===== src/rtl/mips_multicycle_ctrl.sv =====
// Multicycle MIPS control unit: main sequencing FSM plus ALU decoder.
// Outputs are Moore-decoded from the state; PCEn also uses Zero, and ALUControl/Illegal also use Funct.
module mips_multicycle_ctrl #(
  parameter int unsigned STATE_W = 4
) (
  input  logic               clk,
  input  logic               reset,
  input  logic [5:0]         Op,
  input  logic [5:0]         Funct,
  input  logic               Zero,
  output logic               MemWrite,
  output logic               IRWrite,
  output logic               RegWrite,
  output logic               PCEn,
  output logic               IorD,
  output logic               RegDst,
  output logic               MemtoReg,
  output logic               ALUSrcA,
  output logic [1:0]         ALUSrcB,
  output logic [1:0]         PCSrc,
  output logic [2:0]         ALUControl,
  output logic               Illegal,
  output logic [STATE_W-1:0] State
);

  typedef enum logic [STATE_W-1:0] {
    S_FETCH   = STATE_W'(0),
    S_DECODE  = STATE_W'(1),
    S_MEMADR  = STATE_W'(2),
    S_MEMRD   = STATE_W'(3),
    S_MEMWB   = STATE_W'(4),
    S_MEMWR   = STATE_W'(5),
    S_EXECUTE = STATE_W'(6),
    S_ALUWB   = STATE_W'(7),
    S_BRANCH  = STATE_W'(8),
    S_ADDIEX  = STATE_W'(9),
    S_ADDIWB  = STATE_W'(10),
    S_JUMP    = STATE_W'(11)
  } state_t;

  localparam logic [5:0] OP_RTYPE = 6'b000000;
  localparam logic [5:0] OP_LW    = 6'b100011;
  localparam logic [5:0] OP_SW    = 6'b101011;
  localparam logic [5:0] OP_BEQ   = 6'b000100;
  localparam logic [5:0] OP_ADDI  = 6'b001000;
  localparam logic [5:0] OP_J     = 6'b000010;

  state_t     r_state;
  state_t     w_next;
  state_t     w_dec_state;
  logic       w_pcwrite;
  logic       w_branch;
  logic       w_irwrite;
  logic       w_memwrite;
  logic       w_regwrite;
  logic       w_op_illegal;
  logic       w_funct_illegal;
  logic [1:0] w_aluop;

  // State register; reset overrides any transition.
  always_ff @(posedge clk) begin
    if (reset) r_state <= S_FETCH;
    else       r_state <= w_next;
  end

  assign State = r_state;

  // While reset is held the outputs present FETCH values with enables masked.
  assign w_dec_state = reset ? S_FETCH : r_state;

  // Next-state logic; Op is read directly from the held IR field.
  always_comb begin
    w_next       = S_FETCH;
    w_op_illegal = 1'b0;
    case (r_state)
      S_FETCH:  w_next = S_DECODE;
      S_DECODE: begin
        case (Op)
          OP_LW, OP_SW: w_next = S_MEMADR;
          OP_RTYPE:     w_next = S_EXECUTE;
          OP_BEQ:       w_next = S_BRANCH;
          OP_ADDI:      w_next = S_ADDIEX;
          OP_J:         w_next = S_JUMP;
          default: begin
            w_next       = S_FETCH;
            w_op_illegal = 1'b1;
          end
        endcase
      end
      S_MEMADR:  w_next = (Op == OP_SW) ? S_MEMWR : S_MEMRD;
      S_MEMRD:   w_next = S_MEMWB;
      S_EXECUTE: w_next = S_ALUWB;
      S_ADDIEX:  w_next = S_ADDIWB;
      default:   w_next = S_FETCH;
    endcase
  end

  // Moore output decode.
  always_comb begin
    w_pcwrite  = 1'b0;
    w_branch   = 1'b0;
    w_irwrite  = 1'b0;
    w_memwrite = 1'b0;
    w_regwrite = 1'b0;
    w_aluop    = 2'b00;
    IorD       = 1'b0;
    RegDst     = 1'b0;
    MemtoReg   = 1'b0;
    ALUSrcA    = 1'b0;
    ALUSrcB    = 2'b00;
    PCSrc      = 2'b00;
    case (w_dec_state)
      S_FETCH: begin
        ALUSrcB   = 2'b01;
        w_irwrite = 1'b1;
        w_pcwrite = 1'b1;
      end
      S_DECODE:  ALUSrcB = 2'b11;
      S_MEMADR: begin
        ALUSrcA = 1'b1;
        ALUSrcB = 2'b10;
      end
      S_MEMRD:   IorD = 1'b1;
      S_MEMWB: begin
        MemtoReg   = 1'b1;
        w_regwrite = 1'b1;
      end
      S_MEMWR: begin
        IorD       = 1'b1;
        w_memwrite = 1'b1;
      end
      S_EXECUTE: begin
        ALUSrcA = 1'b1;
        w_aluop = 2'b10;
      end
      S_ALUWB: begin
        RegDst     = 1'b1;
        w_regwrite = 1'b1;
      end
      S_BRANCH: begin
        ALUSrcA  = 1'b1;
        w_aluop  = 2'b01;
        PCSrc    = 2'b01;
        w_branch = 1'b1;
      end
      S_ADDIEX: begin
        ALUSrcA = 1'b1;
        ALUSrcB = 2'b10;
      end
      S_ADDIWB:  w_regwrite = 1'b1;
      S_JUMP: begin
        PCSrc     = 2'b10;
        w_pcwrite = 1'b1;
      end
      default: ;
    endcase
  end

  // ALU decoder; an unknown funct falls back to add and is flagged.
  always_comb begin
    ALUControl      = 3'b010;
    w_funct_illegal = 1'b0;
    case (w_aluop)
      2'b01: ALUControl = 3'b110;
      2'b10: begin
        case (Funct)
          6'b100000: ALUControl = 3'b010;
          6'b100010: ALUControl = 3'b110;
          6'b100100: ALUControl = 3'b000;
          6'b100101: ALUControl = 3'b001;
          6'b101010: ALUControl = 3'b111;
          default:   w_funct_illegal = 1'b1;
        endcase
      end
      default: ALUControl = 3'b010;
    endcase
  end

  assign Illegal  = ~reset & (w_op_illegal | w_funct_illegal);
  assign MemWrite = ~reset & w_memwrite;
  assign IRWrite  = ~reset & w_irwrite;
  assign RegWrite = ~reset & w_regwrite;
  assign PCEn     = ~reset & (w_pcwrite | (w_branch & Zero));

endmodule


===== config.mk =====
export PLATFORM = ihp-sg13g2
export DESIGN_NAME = mips_multicycle_ctrl
export DESIGN_NICKNAME = d
export VERILOG_FILES = /design/src/rtl/mips_multicycle_ctrl.sv
export SDC_FILE = /design/constraint.sdc
export NUM_CORES = 1
export LEC_CHECK = 0
export BUFFER_PORTS_ARGS = -buffer_cell sg13g2_buf_2
export CAP_MARGIN = 10
export CORE_AREA = 22 22 85 88
export CTS_CLUSTER_DIAMETER = 30
export CTS_CLUSTER_SIZE = 5
export DETAILED_ROUTE_END_ITERATION = 16
export DIE_AREA = 0 0 107 110
export GPL_ROUTABILITY_DRIVEN = 0
export GPL_TIMING_DRIVEN = 0
export SETUP_SLACK_MARGIN = 0.1
export SYNTH_ARGS = -nofsm -noshare
export SYNTH_HDL_FRONTEND = slang
export SYNTH_SLANG_ARGS = --single-unit

===== constraint.sdc =====
create_clock -name clk -period 1.8 [get_ports clk]
set_input_delay 0.27 -clock clk [delete_from_list [all_inputs] [get_ports clk]]
set_output_delay 0.27 -clock clk [all_outputs]
set_load 0.005 [all_outputs]

## Word level (Yosys, flattened, before mapping)

Index checks and enable logic that the tools add are counted.

- Equal/unequal tests: 28
- Multiplexer cells: 22
- Reductions and logical operators: 11
- Bitwise gates (word level): 9

Operators by type and width:

| kind | number |
|---|---|
| equality test 6 bit (second input constant) | 7 |
| one-hot mux 4 bit (6 select lines) | 1 |
| equality test 4 x 3 -> 1 bit (second input constant) | 5 |
| equality test 4 bit (second input constant) | 5 |
| one-hot mux 4 bit (5 select lines) | 1 |
| equality test 4 x 2 -> 1 bit (second input constant) | 4 |
| 2-to-1 mux 1 bit | 13 |
| one-hot mux 3 bit (4 select lines) | 1 |
| equality test 4 x 1 -> 1 bit (second input constant) | 2 |
| logical NOT 4 bit | 2 |
| one-hot mux 2 bit (2 select lines) | 2 |
| OR reduction 2 bit | 4 |
| AND 1 bit | 6 |
| equality test 6 x 2 -> 1 bit (second input constant) | 1 |
| equality test 6 x 3 -> 1 bit (second input constant) | 1 |
| equality test 6 x 4 -> 1 bit (second input constant) | 1 |
| logical NOT 6 bit | 1 |
| one-hot mux 2 bit (3 select lines) | 1 |
| one-hot mux 3 bit (2 select lines) | 1 |
| OR reduction 6 bit | 1 |
| OR reduction 5 bit | 1 |
| 2-to-1 mux 4 bit | 1 |
| OR reduction 4 bit | 1 |
| 2-to-1 mux 3 bit | 1 |
| other kinds (5) | 6 |

- Input bits: 15
- Flip-flop bits (word level): 4

## Longest topological paths before layout

Gate-level depths: netlist (run 1).

- Depth after elaboration: 7
- Mapped depth: 6
- Mapped depth without buffers: 4

## Worst setup path after synthesis (run 1)

No wires, ideal clock.

- Path type: input -> output
- From: input port reset
- To: output port ALUControl[2]
- Stages on the path: 4
- Buffers on the path: 1
- Slack: 815 ps
- Data arrival time: 715 ps
- Cells stage by stage: buf_8 nor4_1 and2_1 nand2b_1

- Word-level cells in the longest chain between the ends: 5
- Elaborated cells on any way between the ends: 7

Ends and longest elaborated chain:

| what | RTL line | RTL |
|---|---|---|
| start, declared | 7 | `input logic reset,` |
| 2-to-1 mux 4 bit (*) | 69 | `assign w_dec_state = reset ? S_FETCH : r_state;` |
| equality test 4 bit / equality test 4 x 3 -> 1 bit (equally long branches) | 112 | `case (w_dec_state)` |
| one-hot mux 2 bit (2 select lines) (*) | 112 |  |
| equality test 2 bit / equality test 2 x 1 -> 1 bit (equally long branches) | 163 | `case (w_aluop)` |
| one-hot mux 3 bit (2 select lines) (*) | 163 |  |
| end, declared | 21 | `output logic [2:0] ALUControl,` |

Every way passes the cells marked *; elsewhere a longest branch is shown, timed or not.

## Worst setup path after layout (run 1)

- From: register r_state[1] (netlist: State[1])
- To: output port RegWrite

- Word-level cells in the longest chain between the ends: 5
- Elaborated cells on any way between the ends: 7

Ends and longest elaborated chain:

| what | RTL line | RTL |
|---|---|---|
| start, declared | 48 | `state_t r_state;` |
| start signal, assigned | 63 | `else r_state <= w_next;` |
| 2-to-1 mux 4 bit (*) | 69 |  |
| equality test 4 bit / equality test 4 x 3 -> 1 bit (equally long branches) | 112 |  |
| OR reduction 3 bit (no line) (*) | - |  |
| 2-to-1 mux 1 bit (*) | 112 |  |
| AND 1 bit (*) | 182 | `assign RegWrite = ~reset & w_regwrite;` |
| end, declared | 13 | `output logic RegWrite,` |

Marks and branches as above.

==> results of run 1 <==
-- synthesized netlist by cell type --
master    instances  area, um2
nor2b_1           2       18.1
a21oi_1          12        109
or2_1             2       18.1
nor4_1            6       65.3
and4_1            1       14.5
nor4_2            1       21.8
and2_1            4       36.3
nand4_1           1       10.9
nor3_2            2       32.7
o21ai_1           4       36.3
dfrbpq_1          4        196
nor2b_2           1       12.7
nand3b_1          3       38.1
nand3_1           3       27.2
nand2b_1          6       54.4
mux2_1            2       36.3
buf_4             1       14.5
a21o_1            1       12.7
nand2b_2          2       29.0
buf_2             1       9.07
a22oi_1           2       21.7
nor3_1            9       81.6
nor2_2            2       21.8
tiehi             1       7.26
xor2_1            1       14.5
xnor2_1           3       43.5
nor2_1            8       58.1
nand2_1           3       21.8
inv_1             6       32.7
buf_8             5        118
-- power groups by stage --
stage                     sequential, mW  combinational [mW]  clock (mW)
final                              0.125              0.0756      0.0546
after global routing               0.126              0.0827      0.0625
after CTS                          0.125              0.0749      0.0554
after detailed placement           0.126              0.0745           0
after global placement             0.126              0.0711           0
after floorplan                    0.126              0.0431           0
-- layout make-up --
type | count | area [um2] | share of cell area (%)
Buffer | 7 | 142 | 8.85
Sequential cell | 4 | 196 | 12.3
Tie cell | 4 | 29.0 | 1.82
Inverter | 6 | 32.7 | 2.04
Timing Repair Buffer | 38 | 336 | 21.0
Clock buffer | 3 | 27.2 | 1.70
Multi-Input combinational cell | 81 | 836 | 52.3
-- cells by family (layout without fill, tap and decap cells) --
kind of cell              count (synthesis)  in the layout  synth area share (%)
muxes                                     2              2                  2.99
xor gates and xnor gates                  4              4                  4.78
DFF                                       4              4                  16.1
and+or+nand+nor                          56             56                  46.3
other                                     1              4                 0.598
AOI/OAI and AO/OA                        19             19                  14.8
buffers and inverters                    13             54                  14.4
-- cell usage in the layout (no fill, tap or decap) --
cell / instances
a21o_1: 1
a21oi_1: 12
a22oi_1: 2
and2_1: 4
and4_1: 1
buf_1: 5
buf_2: 37
buf_4: 1
buf_8: 5
dfrbpq_1: 4
inv_1: 6
mux2_1: 2
nand2_1: 3
nand2b_1: 6
nand2b_2: 2
nand3_1: 3
nand3b_1: 3
nand4_1: 1
nor2_1: 8
nor2_2: 2
nor2b_1: 2
nor2b_2: 1
nor3_1: 9
nor3_2: 2
nor4_1: 6
nor4_2: 1
o21ai_1: 4
or2_1: 2
tiehi: 4
xnor2_1: 3
xor2_1: 1
-- final timing paths --
kind	endpoint	from	slack, ps	cells past startpoint
worst max register to register	State[3]$_SDFF_PP0_	State[0]$_SDFF_PP0_	700	4
worst max-delay path	RegWrite	State[1]$_SDFF_PP0_	380	8
worst min register to register	State[2]$_SDFF_PP0_	State[3]$_SDFF_PP0_	490	3
worst min-delay path	State[2]$_SDFF_PP0_	Op[3]	390	3
-- per-layer routing --
layer	global-route usage [%]	vias up
Metal4	0	0
Metal2	10.5	414
Metal5	0	-
Metal3	6.08	8
Metal1	-	432
-- metrics by stage --
step | power [mW] | worst slack, ps | instance area, um2 | std cells | utilization (%)
after floorplan | 0.169 | 815 | 1240 | 102 | -
after detailed placement | 0.201 | 505 | 1570 | 140 | 38.9
after global placement | 0.198 | 673 | 1530 | 135 | 38.0
final | 0.255 | 384 | 1600 | 143 | 39.6
after global routing | 0.271 | 287 | 1600 | 143 | 39.6
after CTS | 0.256 | 401 | 1600 | 143 | 39.6
-- worst register-to-register path, stage by stage, from the launching register on --
cell	delay, ps
dfrbpq_1	240
buf_8	110
buf_1	180
nand2_1	200
nor4_1	210
==> run summary, run 1 <==
final wirelength: 3450 um
status: finished, final reports clean
fin nets: 160
Metal4 WL post-DR: 24 um
CP Data Arrival Time: 1150 ps
Final Slew Violations: 0
Metal3 wire length: 1630 um
die width: 107 um
HP Class: in -> reg
fill count: 281
Synth Register Bits: 4
max-fanout violation count: 0
worst-path fanout max: 8
setup repair bufs after CTS: 0
worst path bufs/invs: 5
Clock Tree Root: buf_2
GRT Total Usage: 4.03%
Worst-Skew Late Latency: 140 ps
crit-path cells: buf_8, buf_8, buf_1, inv_1, nor3_1, a22oi_1, nor2_1, buf_2
clock buffer depth: 2
Rows: 17
ratio of cells with drive above 1 in the final layout: 35.7%
Pleak: 158 nW
Yosys warnings: 1
Seq pwr share: 49.1%
first-pass GRT wire length: 5160 um
drt wl/cell: 24.1 um
Fmax: 706 MHz
DRT antenna net count: 0
total iterations of the first detailed-routing run: 4
chip height: 110 um
CTS tree: built
Yosys cell types: 30
syn avg cell area: 12.3 um2
number of global-route vias before repair: 836
CP max-delay cell: dfrbpq_1
I/O pin cnt: 35
worst vdd ir: 0.999 mV
Top cell by count, worst path: buf_8
via count: 854
CTS Sinks: 4
Setup crit end kind: output pin
switch share: 24.2%
CP delay by family, top: buffers and inverters
total internal power: 0.193 mW
startpoint type of the worst setup path: flop
critical path class: reg -> out
antenna violations before repair: 0
Clk pwr share: 21.4%
core area: 0.00404 mm2
Clock Pin Slew Worst Setup and Hold Paths: 30 ps
Largest stage delay, worst path: 190 ps
Final min period: 1420 ps
final setup TNS: 0 ps
post-detailed-route DRC marker count: 0
cell area after synthesis: 0.00121 mm2
DP Wirelength: 2880 um
IO Port Bufs: 33
RSZ-0062 raised after global routing: no
switching power: 0.0619 mW
Clock Skews: 1.13 ps
synthesis-to-finish area growth: 31.7%
H-tree depth: 1
largest net degree at the start of global routing: 9
CTS resizes: 0
initial DRC count: 68
fin crit share: 78.7%
Diodes inserted: 0
die area: 0.0118 mm2
hold_buf cts: 0
Comb pwr share: 29.6%
Final Hold Vio Count: 0
vias per inst: 5.97
Num CTS Buffers: 3
register area share after synthesis: 16.1%
hold slack final: 386 ps
tap cells: 0
Slew HR: 90.9%
Metal2 WL: 1800 um
Starting Density: 30.0%
highest metal used: Metal4
Power Dens Cells: 160 mW/mm2
Required @ worst endpoint: 1530 ps
Worst Max-Slew Pin Slew: 228 ps
maxcap violations: 0
final setup vio count: 0
global route overflow: 0
Mapped Cells: 99
max FFs per register: 4
Note: power is estimated with default switching activity, not from simulation.
==> run 2: changes to the inputs <==
==> constraint.sdc (replaced) <==
create_clock -name clk -period 1.1 [get_ports clk]
set_input_delay 0.165 -clock clk [delete_from_list [all_inputs] [get_ports clk]]
set_output_delay 0.165 -clock clk [all_outputs]
set_load 0.005 [all_outputs]
==> run summary, run 2 (synthesis gave the netlist of run 1 again) <==
final setup TNS: -88.2 ps (-88.2 ps)
GRT Metal3 Usage: 6.66% (+0.57 points)
busiest grt layer: Metal2
fin crit share: 105%
Final min period: 1160 ps
fin nets: 177 (+11%)
CP Data Arrival Time: 990 ps (-160 ps)
initial DRC count: 67 (-1.5%)
DP Wirelength: 2880 um (unchanged)
worst-path fanout max: 5 (-3)
multi-input logic area: 934 um2 (+12%)
ratio of cells with drive above 1 in the final layout: 48.8% (+13 points)
Clock Tree Root: buf_2
final worst slack: -56.3 ps (-440 ps)
startpoint type of the worst setup path: flop
antenna violations before repair: 0 (unchanged)
Starting Density: 30.0% (unchanged)
largest net degree at the start of global routing: 9 (unchanged)
hold depth: 3 (unchanged)
Worst Max-Slew Pin Slew: 203 ps (-25.0 ps)
max FFs per register: 4 (unchanged)
setup slack at placement: -35.6 ps (-540 ps)
Setup crit end kind: output pin
GRT Metal4 Usage: 0% (unchanged)
Fmax: 865 MHz
Required @ worst endpoint: 940 ps (-590 ps)
violated checks: setup timing
Clock Pin Slew Worst Setup and Hold Paths: 30 ps (about the same)
grt Metal2 use: 10.9% (+0.37 points)
core area: 0.00404 mm2 (unchanged)
chip height: 110 um (unchanged)
Pleak: 142 nW (-10%)
CTS tree: built
tap cells: 0 (unchanged)
I/O pin cnt: 35 (unchanged)
global route overflow: 0 (unchanged)
vias per inst: 5.84 (-2.1%)
crit-path cells: buf_8, buf_1, nor2b_2, nor2_1, a22oi_1, nor2_2, buf_2
post-detailed-route DRC marker count: 0 (unchanged)
number of global-route vias before repair: 902 (+7.9%)
HP Class: in -> reg
worst hold start: Op[3]
R2R Setup Slk: -10 ps (-710 ps)
Clock Skews: 0.919 ps (-0.216 ps)
first-pass GRT wire length: 5460 um (+5.9%)
CTS Sinks: 4 (unchanged)
maxcap violations: 0 (unchanged)
post-layout util: 49.3% (+9.7 points)
fill count: 253 (-10%)
die width: 107 um (unchanged)
H-tree depth: 1 (unchanged)
commonest non-fill, non-tap cell in the layout: buf_2
Diodes inserted: 0 (unchanged)
DRT antenna net count: 0 (unchanged)
hold path endpoint: State[2]$_SDFF_PP0_
CP delay by family, top: simple AND/OR/NAND/NOR gates
status: complete, but fails checks
IO Port Bufs: 33 (unchanged)
Rows: 17 (unchanged)
FF-to-FF End: State[1]$_SDFF_PP0_
RSZ-0062 raised after global routing: yes
critical path class: reg -> out
via count: 935 (+9.5%)
Final Slew Violations: 0 (unchanged)
final setup vio count: 3 (+3)
Register Area: 203 um2 (+3.7%)
Design Power: 0.454 mW (+78%)
reg2reg start: State[1]$_SDFF_PP0_
hold_buf cts: 0 (unchanged)
R2R cell count: 7 (+3)
clock buffer depth: 2 (unchanged)
Num CTS Buffers: 3 (unchanged)
Largest stage delay, worst path: 190 ps (about the same)
die area: 0.0118 mm2 (unchanged)
drt wl/cell: 25.7 um (+6.4%)
Power Dens Cells: 228 mW/mm2 (+43%)
final wirelength: 4110 um (+19%)
Critical Path Start: State[1]$_SDFF_PP0_
synthesis-to-finish area growth: 64.0%
Final Hold Vio Count: 0 (unchanged)
worst path bufs/invs: 3 (-2)
Slew HR: 91.9% (+1.0 points)
CP max-delay cell: dfrbpq_2
GRT Total Usage: 4.28% (+0.24 points)
max-fanout violation count: 0 (unchanged)
Worst-Skew Late Latency: 140 ps (about the same)
worst vdd ir: 2.27 mV (+130%)
total iterations of the first detailed-routing run: 4 (unchanged)
most frequent cells in the layout: 41 x buf_2, 13 x buf_1, 11 x a21oi_1
-- run 2: cell count changes in the layout (fill, tap and decap cells not counted), moves of 3 or more --
cell	change
dfrbpq_1	-4
dfrbpq_2	+4
buf_8	+3
buf_1	+8
nor4_2	+4
nor3_2	+4
buf_16	+3
nor3_1	-4
nor4_1	-4
buf_2	+4
-- run 2: final cells by class --
type	count	area share, %
multi-input combinational	81	46.9
clock buffer	3	1.37
timing repair buffer	55	30.8
sequential	4	10.2
inverter	6	1.64
tie	4	1.46
buffer	7	7.57
-- run 2: worst register-to-register path, delay by kind of cell (launching register included) --
kind,cells,stage delay [ps]
and+or+nand+nor,2,320
AOI/OAI and AO/OA,1,100
buffers and inverters,4,370
DFF,1,190
-- run 2: power by group --
group	internal, mW	switching (mW)	total [mW]
Sequential	0.203	0.00276	0.206
Combinational	0.0846	0.0748	0.159
Clock	0.0531	0.0358	0.0890
-- run 2: layer usage --
metal   vias to the layer above  wire (um)
Metal1                      468          -
Metal2                      436       2200
Metal3                       31       1740
Metal4                        0        172
Metal5                        -          0
-- run 2: metrics by stage --
stage	hold slack, ps	area [um2]	cells
after floorplan	270	1240	102
after global placement	323	1530	135
after detailed placement	421	1570	140
after CTS	279	1840	152
after global routing	284	1990	160
final	278	1990	160
-- run 2: how the worst max path moves through the flow --
stage          depth (start not counted)            end  slack [ps]
2_1_floorplan                          5  ALUControl[1]         270
3_3_place_gp                           6  ALUControl[2]         140
3_5_place_dp                           8       RegWrite         -40
4_1_cts                                6  ALUControl[2]        -0.5
5_1_grt                                7       RegWrite        -130
6_report                               7       RegWrite         -60
-- run 2: repair_timing --
item	in CTS	in global routing
hold endpoints to repair	0	0
pin swaps	5	9
setup buffers	9	8
gates resized for setup	26	13
setup endpoints to repair	19	17
==> run 3: changes to the inputs <==
--- a/config.mk
+++ b/config.mk
@@ -14,6 +14,7 @@
 export DIE_AREA = 0 0 107 110
 export GPL_ROUTABILITY_DRIVEN = 0
 export GPL_TIMING_DRIVEN = 0
+export RECOVER_POWER = 100
 export SETUP_SLACK_MARGIN = 0.1
 export SYNTH_ARGS = -nofsm -noshare
 export SYNTH_HDL_FRONTEND = slang
==> run summary, run 3 (synthesis gave the netlist of run 1 again) <==
status: complete, but fails checks
violated checks: setup timing
commonest non-fill, non-tap cell in the layout: buf_2
HP Class: in -> reg
Metal2 WL: 2240 um (+1.6%)
total iterations of the first detailed-routing run: 4 (unchanged)
maxcap violations: 0 (unchanged)
Final Slew Violations: 0 (unchanged)
Fmax: 858 MHz (-0.80%)
largest net degree at the start of global routing: 9 (unchanged)
hold_buf cts: 0 (unchanged)
core area: 0.00404 mm2 (unchanged)
GRT Metal4 Usage: 0% (unchanged)
Diodes inserted: 0 (unchanged)
switching power: 0.113 mW (-0.20%)
total internal power: 0.339 mW (-0.60%)
fill count: 260 (+2.8%)
die width: 107 um (unchanged)
most frequent cells in the layout: 35 x buf_2, 19 x buf_1, 11 x a21oi_1
worst vdd ir: 2.28 mV (+0.27%)
Seq pwr share: 45.5% (+0.2 points)
startpoint type of the worst setup path: flop
tap cells: 0 (unchanged)
antenna violations before repair: 0 (unchanged)
fin nets: 177 (unchanged)
Clk pwr share: 20.2% (+0.6 points)
Non-Filler Instances: 160 (unchanged)
DRT antenna net count: 0 (unchanged)
Pleak: 144 nW (+1.0%)
clock buffer depth: 2 (unchanged)
Setup crit end kind: output pin
die area: 0.0118 mm2 (unchanged)
final wirelength: 4110 um (about the same)
busiest grt layer: Metal2
H-tree depth: 1 (unchanged)
number of global-route vias before repair: 902 (unchanged)
Num CTS Buffers: 3 (unchanged)
Slew HR: 92.1% (+0.19 points)
vias per inst: 5.94 (+1.6%)
Power Dens Cells: 233 mW/mm2 (+1.9%)
GRT Metal3 Usage: 6.66% (unchanged)
initial DRC count: 66 (-1.5%)
final setup TNS: -112 ps (-23.3 ps)
worst-path fanout max: 5 (unchanged)
Comb pwr share: 34.3% (-0.8 points)
I/O pin cnt: 35 (unchanged)
Metal3 wire length: 1720 um (-0.75%)
synthesis-to-finish area growth: 60.1%
global route overflow: 0 (unchanged)
Register Area: 203 um2 (unchanged)
final setup vio count: 4 (+1)
Metal4 WL post-DR: 141 um (-18%)
CP Data Arrival Time: 1000 ps (about the same)
Clock Tree Root: buf_2
Required @ worst endpoint: 940 ps (about the same)
Worst Max-Slew Pin Slew: 199 ps (-4.70 ps)
chip height: 110 um (unchanged)
RSZ-0062 raised after global routing: yes
Worst-Skew Late Latency: 140 ps (about the same)
via count: 950 (+1.6%)
Clock Pin Slew Worst Setup and Hold Paths: 30 ps (about the same)
CTS Sinks: 4 (unchanged)
post-detailed-route DRC marker count: 0 (unchanged)
switch share: 25.0% (+0.074 points)
hold slack final: 276 ps (-1.44 ps)
IO Port Bufs: 33 (unchanged)
final worst slack: -65.6 ps (-9.37 ps)
fin crit share: 106% (+0.85 points)
Clock Skews: 2.33 ps (+1.41 ps)
grt Metal2 use: 10.9% (unchanged)
drt wl/cell: 25.7 um (about the same)
placed cell count: 140 (unchanged)
GRT Total Usage: 4.28% (unchanged)
CTS tree: built
max FFs per register: 4 (unchanged)
Rows: 17 (unchanged)
multi-input logic area: 898 um2 (-3.9%)
Final min period: 1170 ps (+9.37 ps)
first-pass GRT wire length: 5460 um (unchanged)
max-fanout violation count: 0 (unchanged)
critical path class: reg -> out
ratio of cells with drive above 1 in the final layout: 41.9% (-6.9 points)
DP Wirelength: 2880 um (unchanged)
Final Hold Vio Count: 0 (unchanged)
Starting Density: 30.0% (unchanged)
-- run 3: changes by cell type in the layout (fill, tap and decap cells not counted) --
cell     change
nor2_1       +1
nor4_1       +2
buf_2        -6
nor3_2       -1
nand2_1      +1
buf_1        +6
nor4_2       -2
nand2_2      -1
nor3_1       +1
nor2_2       -1
-- run 3: layout make-up --
| class | count | share of cell area (%) |
|---|---|---|
| inverters | 6 | 1.68 |
| clock buffers | 3 | 1.40 |
| multi-input cells | 81 | 46.2 |
| plain buffers | 7 | 7.75 |
| repair buffers | 55 | 31.0 |
| flip-flops and latches | 4 | 10.5 |
| tie cells | 4 | 1.49 |
-- run 3: worst paths after layout --
check,start,endpoint,slack [ps],depth (start not counted)
worst max register to register,State[1]$_SDFF_PP0_,State[1]$_SDFF_PP0_,-20,7
worst min register to register,State[0]$_SDFF_PP0_,State[0]$_SDFF_PP0_,460,4
worst min-delay path,Op[3],State[2]$_SDFF_PP0_,280,3
worst max-delay path,State[1]$_SDFF_PP0_,RegWrite,-70,7
-- run 3: metrics by stage --
stage	worst slack [ps]	total power [mW]	utilization (%)	instance area, um2
after floorplan	273	0.277	-	1240
after global placement	137	0.323	38.0	1530
after detailed placement	-35.6	0.329	38.9	1570
after CTS	-0.503	0.435	45.5	1840
after global routing	-126	0.476	48.1	1940
final	-65.6	0.452	48.1	1940
-- run 3: power groups by stage --
stage | logic [mW] | clock network [mW] | registers, mW
after CTS | 0.138 | 0.0906 | 0.207
after floorplan | 0.0706 | 0 | 0.206
final | 0.155 | 0.0912 | 0.206
after detailed placement | 0.122 | 0 | 0.207
after global placement | 0.116 | 0 | 0.207
after global routing | 0.168 | 0.102 | 0.206
-- run 3: routing by layer --
layer,vias up,share of wire [%]
Metal5,-,0.24
Metal1,468,-
Metal3,37,42
Metal4,2,3.4
Metal2,443,54
-- run 3: what timing repair did --
item	in CTS	in global routing
gates resized for setup	26	13
pin swaps	5	9
setup buffers	9	8
endpoints found under the setup margin	19	17
-- run 3: critical path, stage by stage, from the launching register on --
cell and delay [ps]:
dfrbpq_2 190, buf_8 80, buf_1 110, nor2b_2 180, nor2_1 60, a22oi_1 110
nor2_2 60, buf_2 80
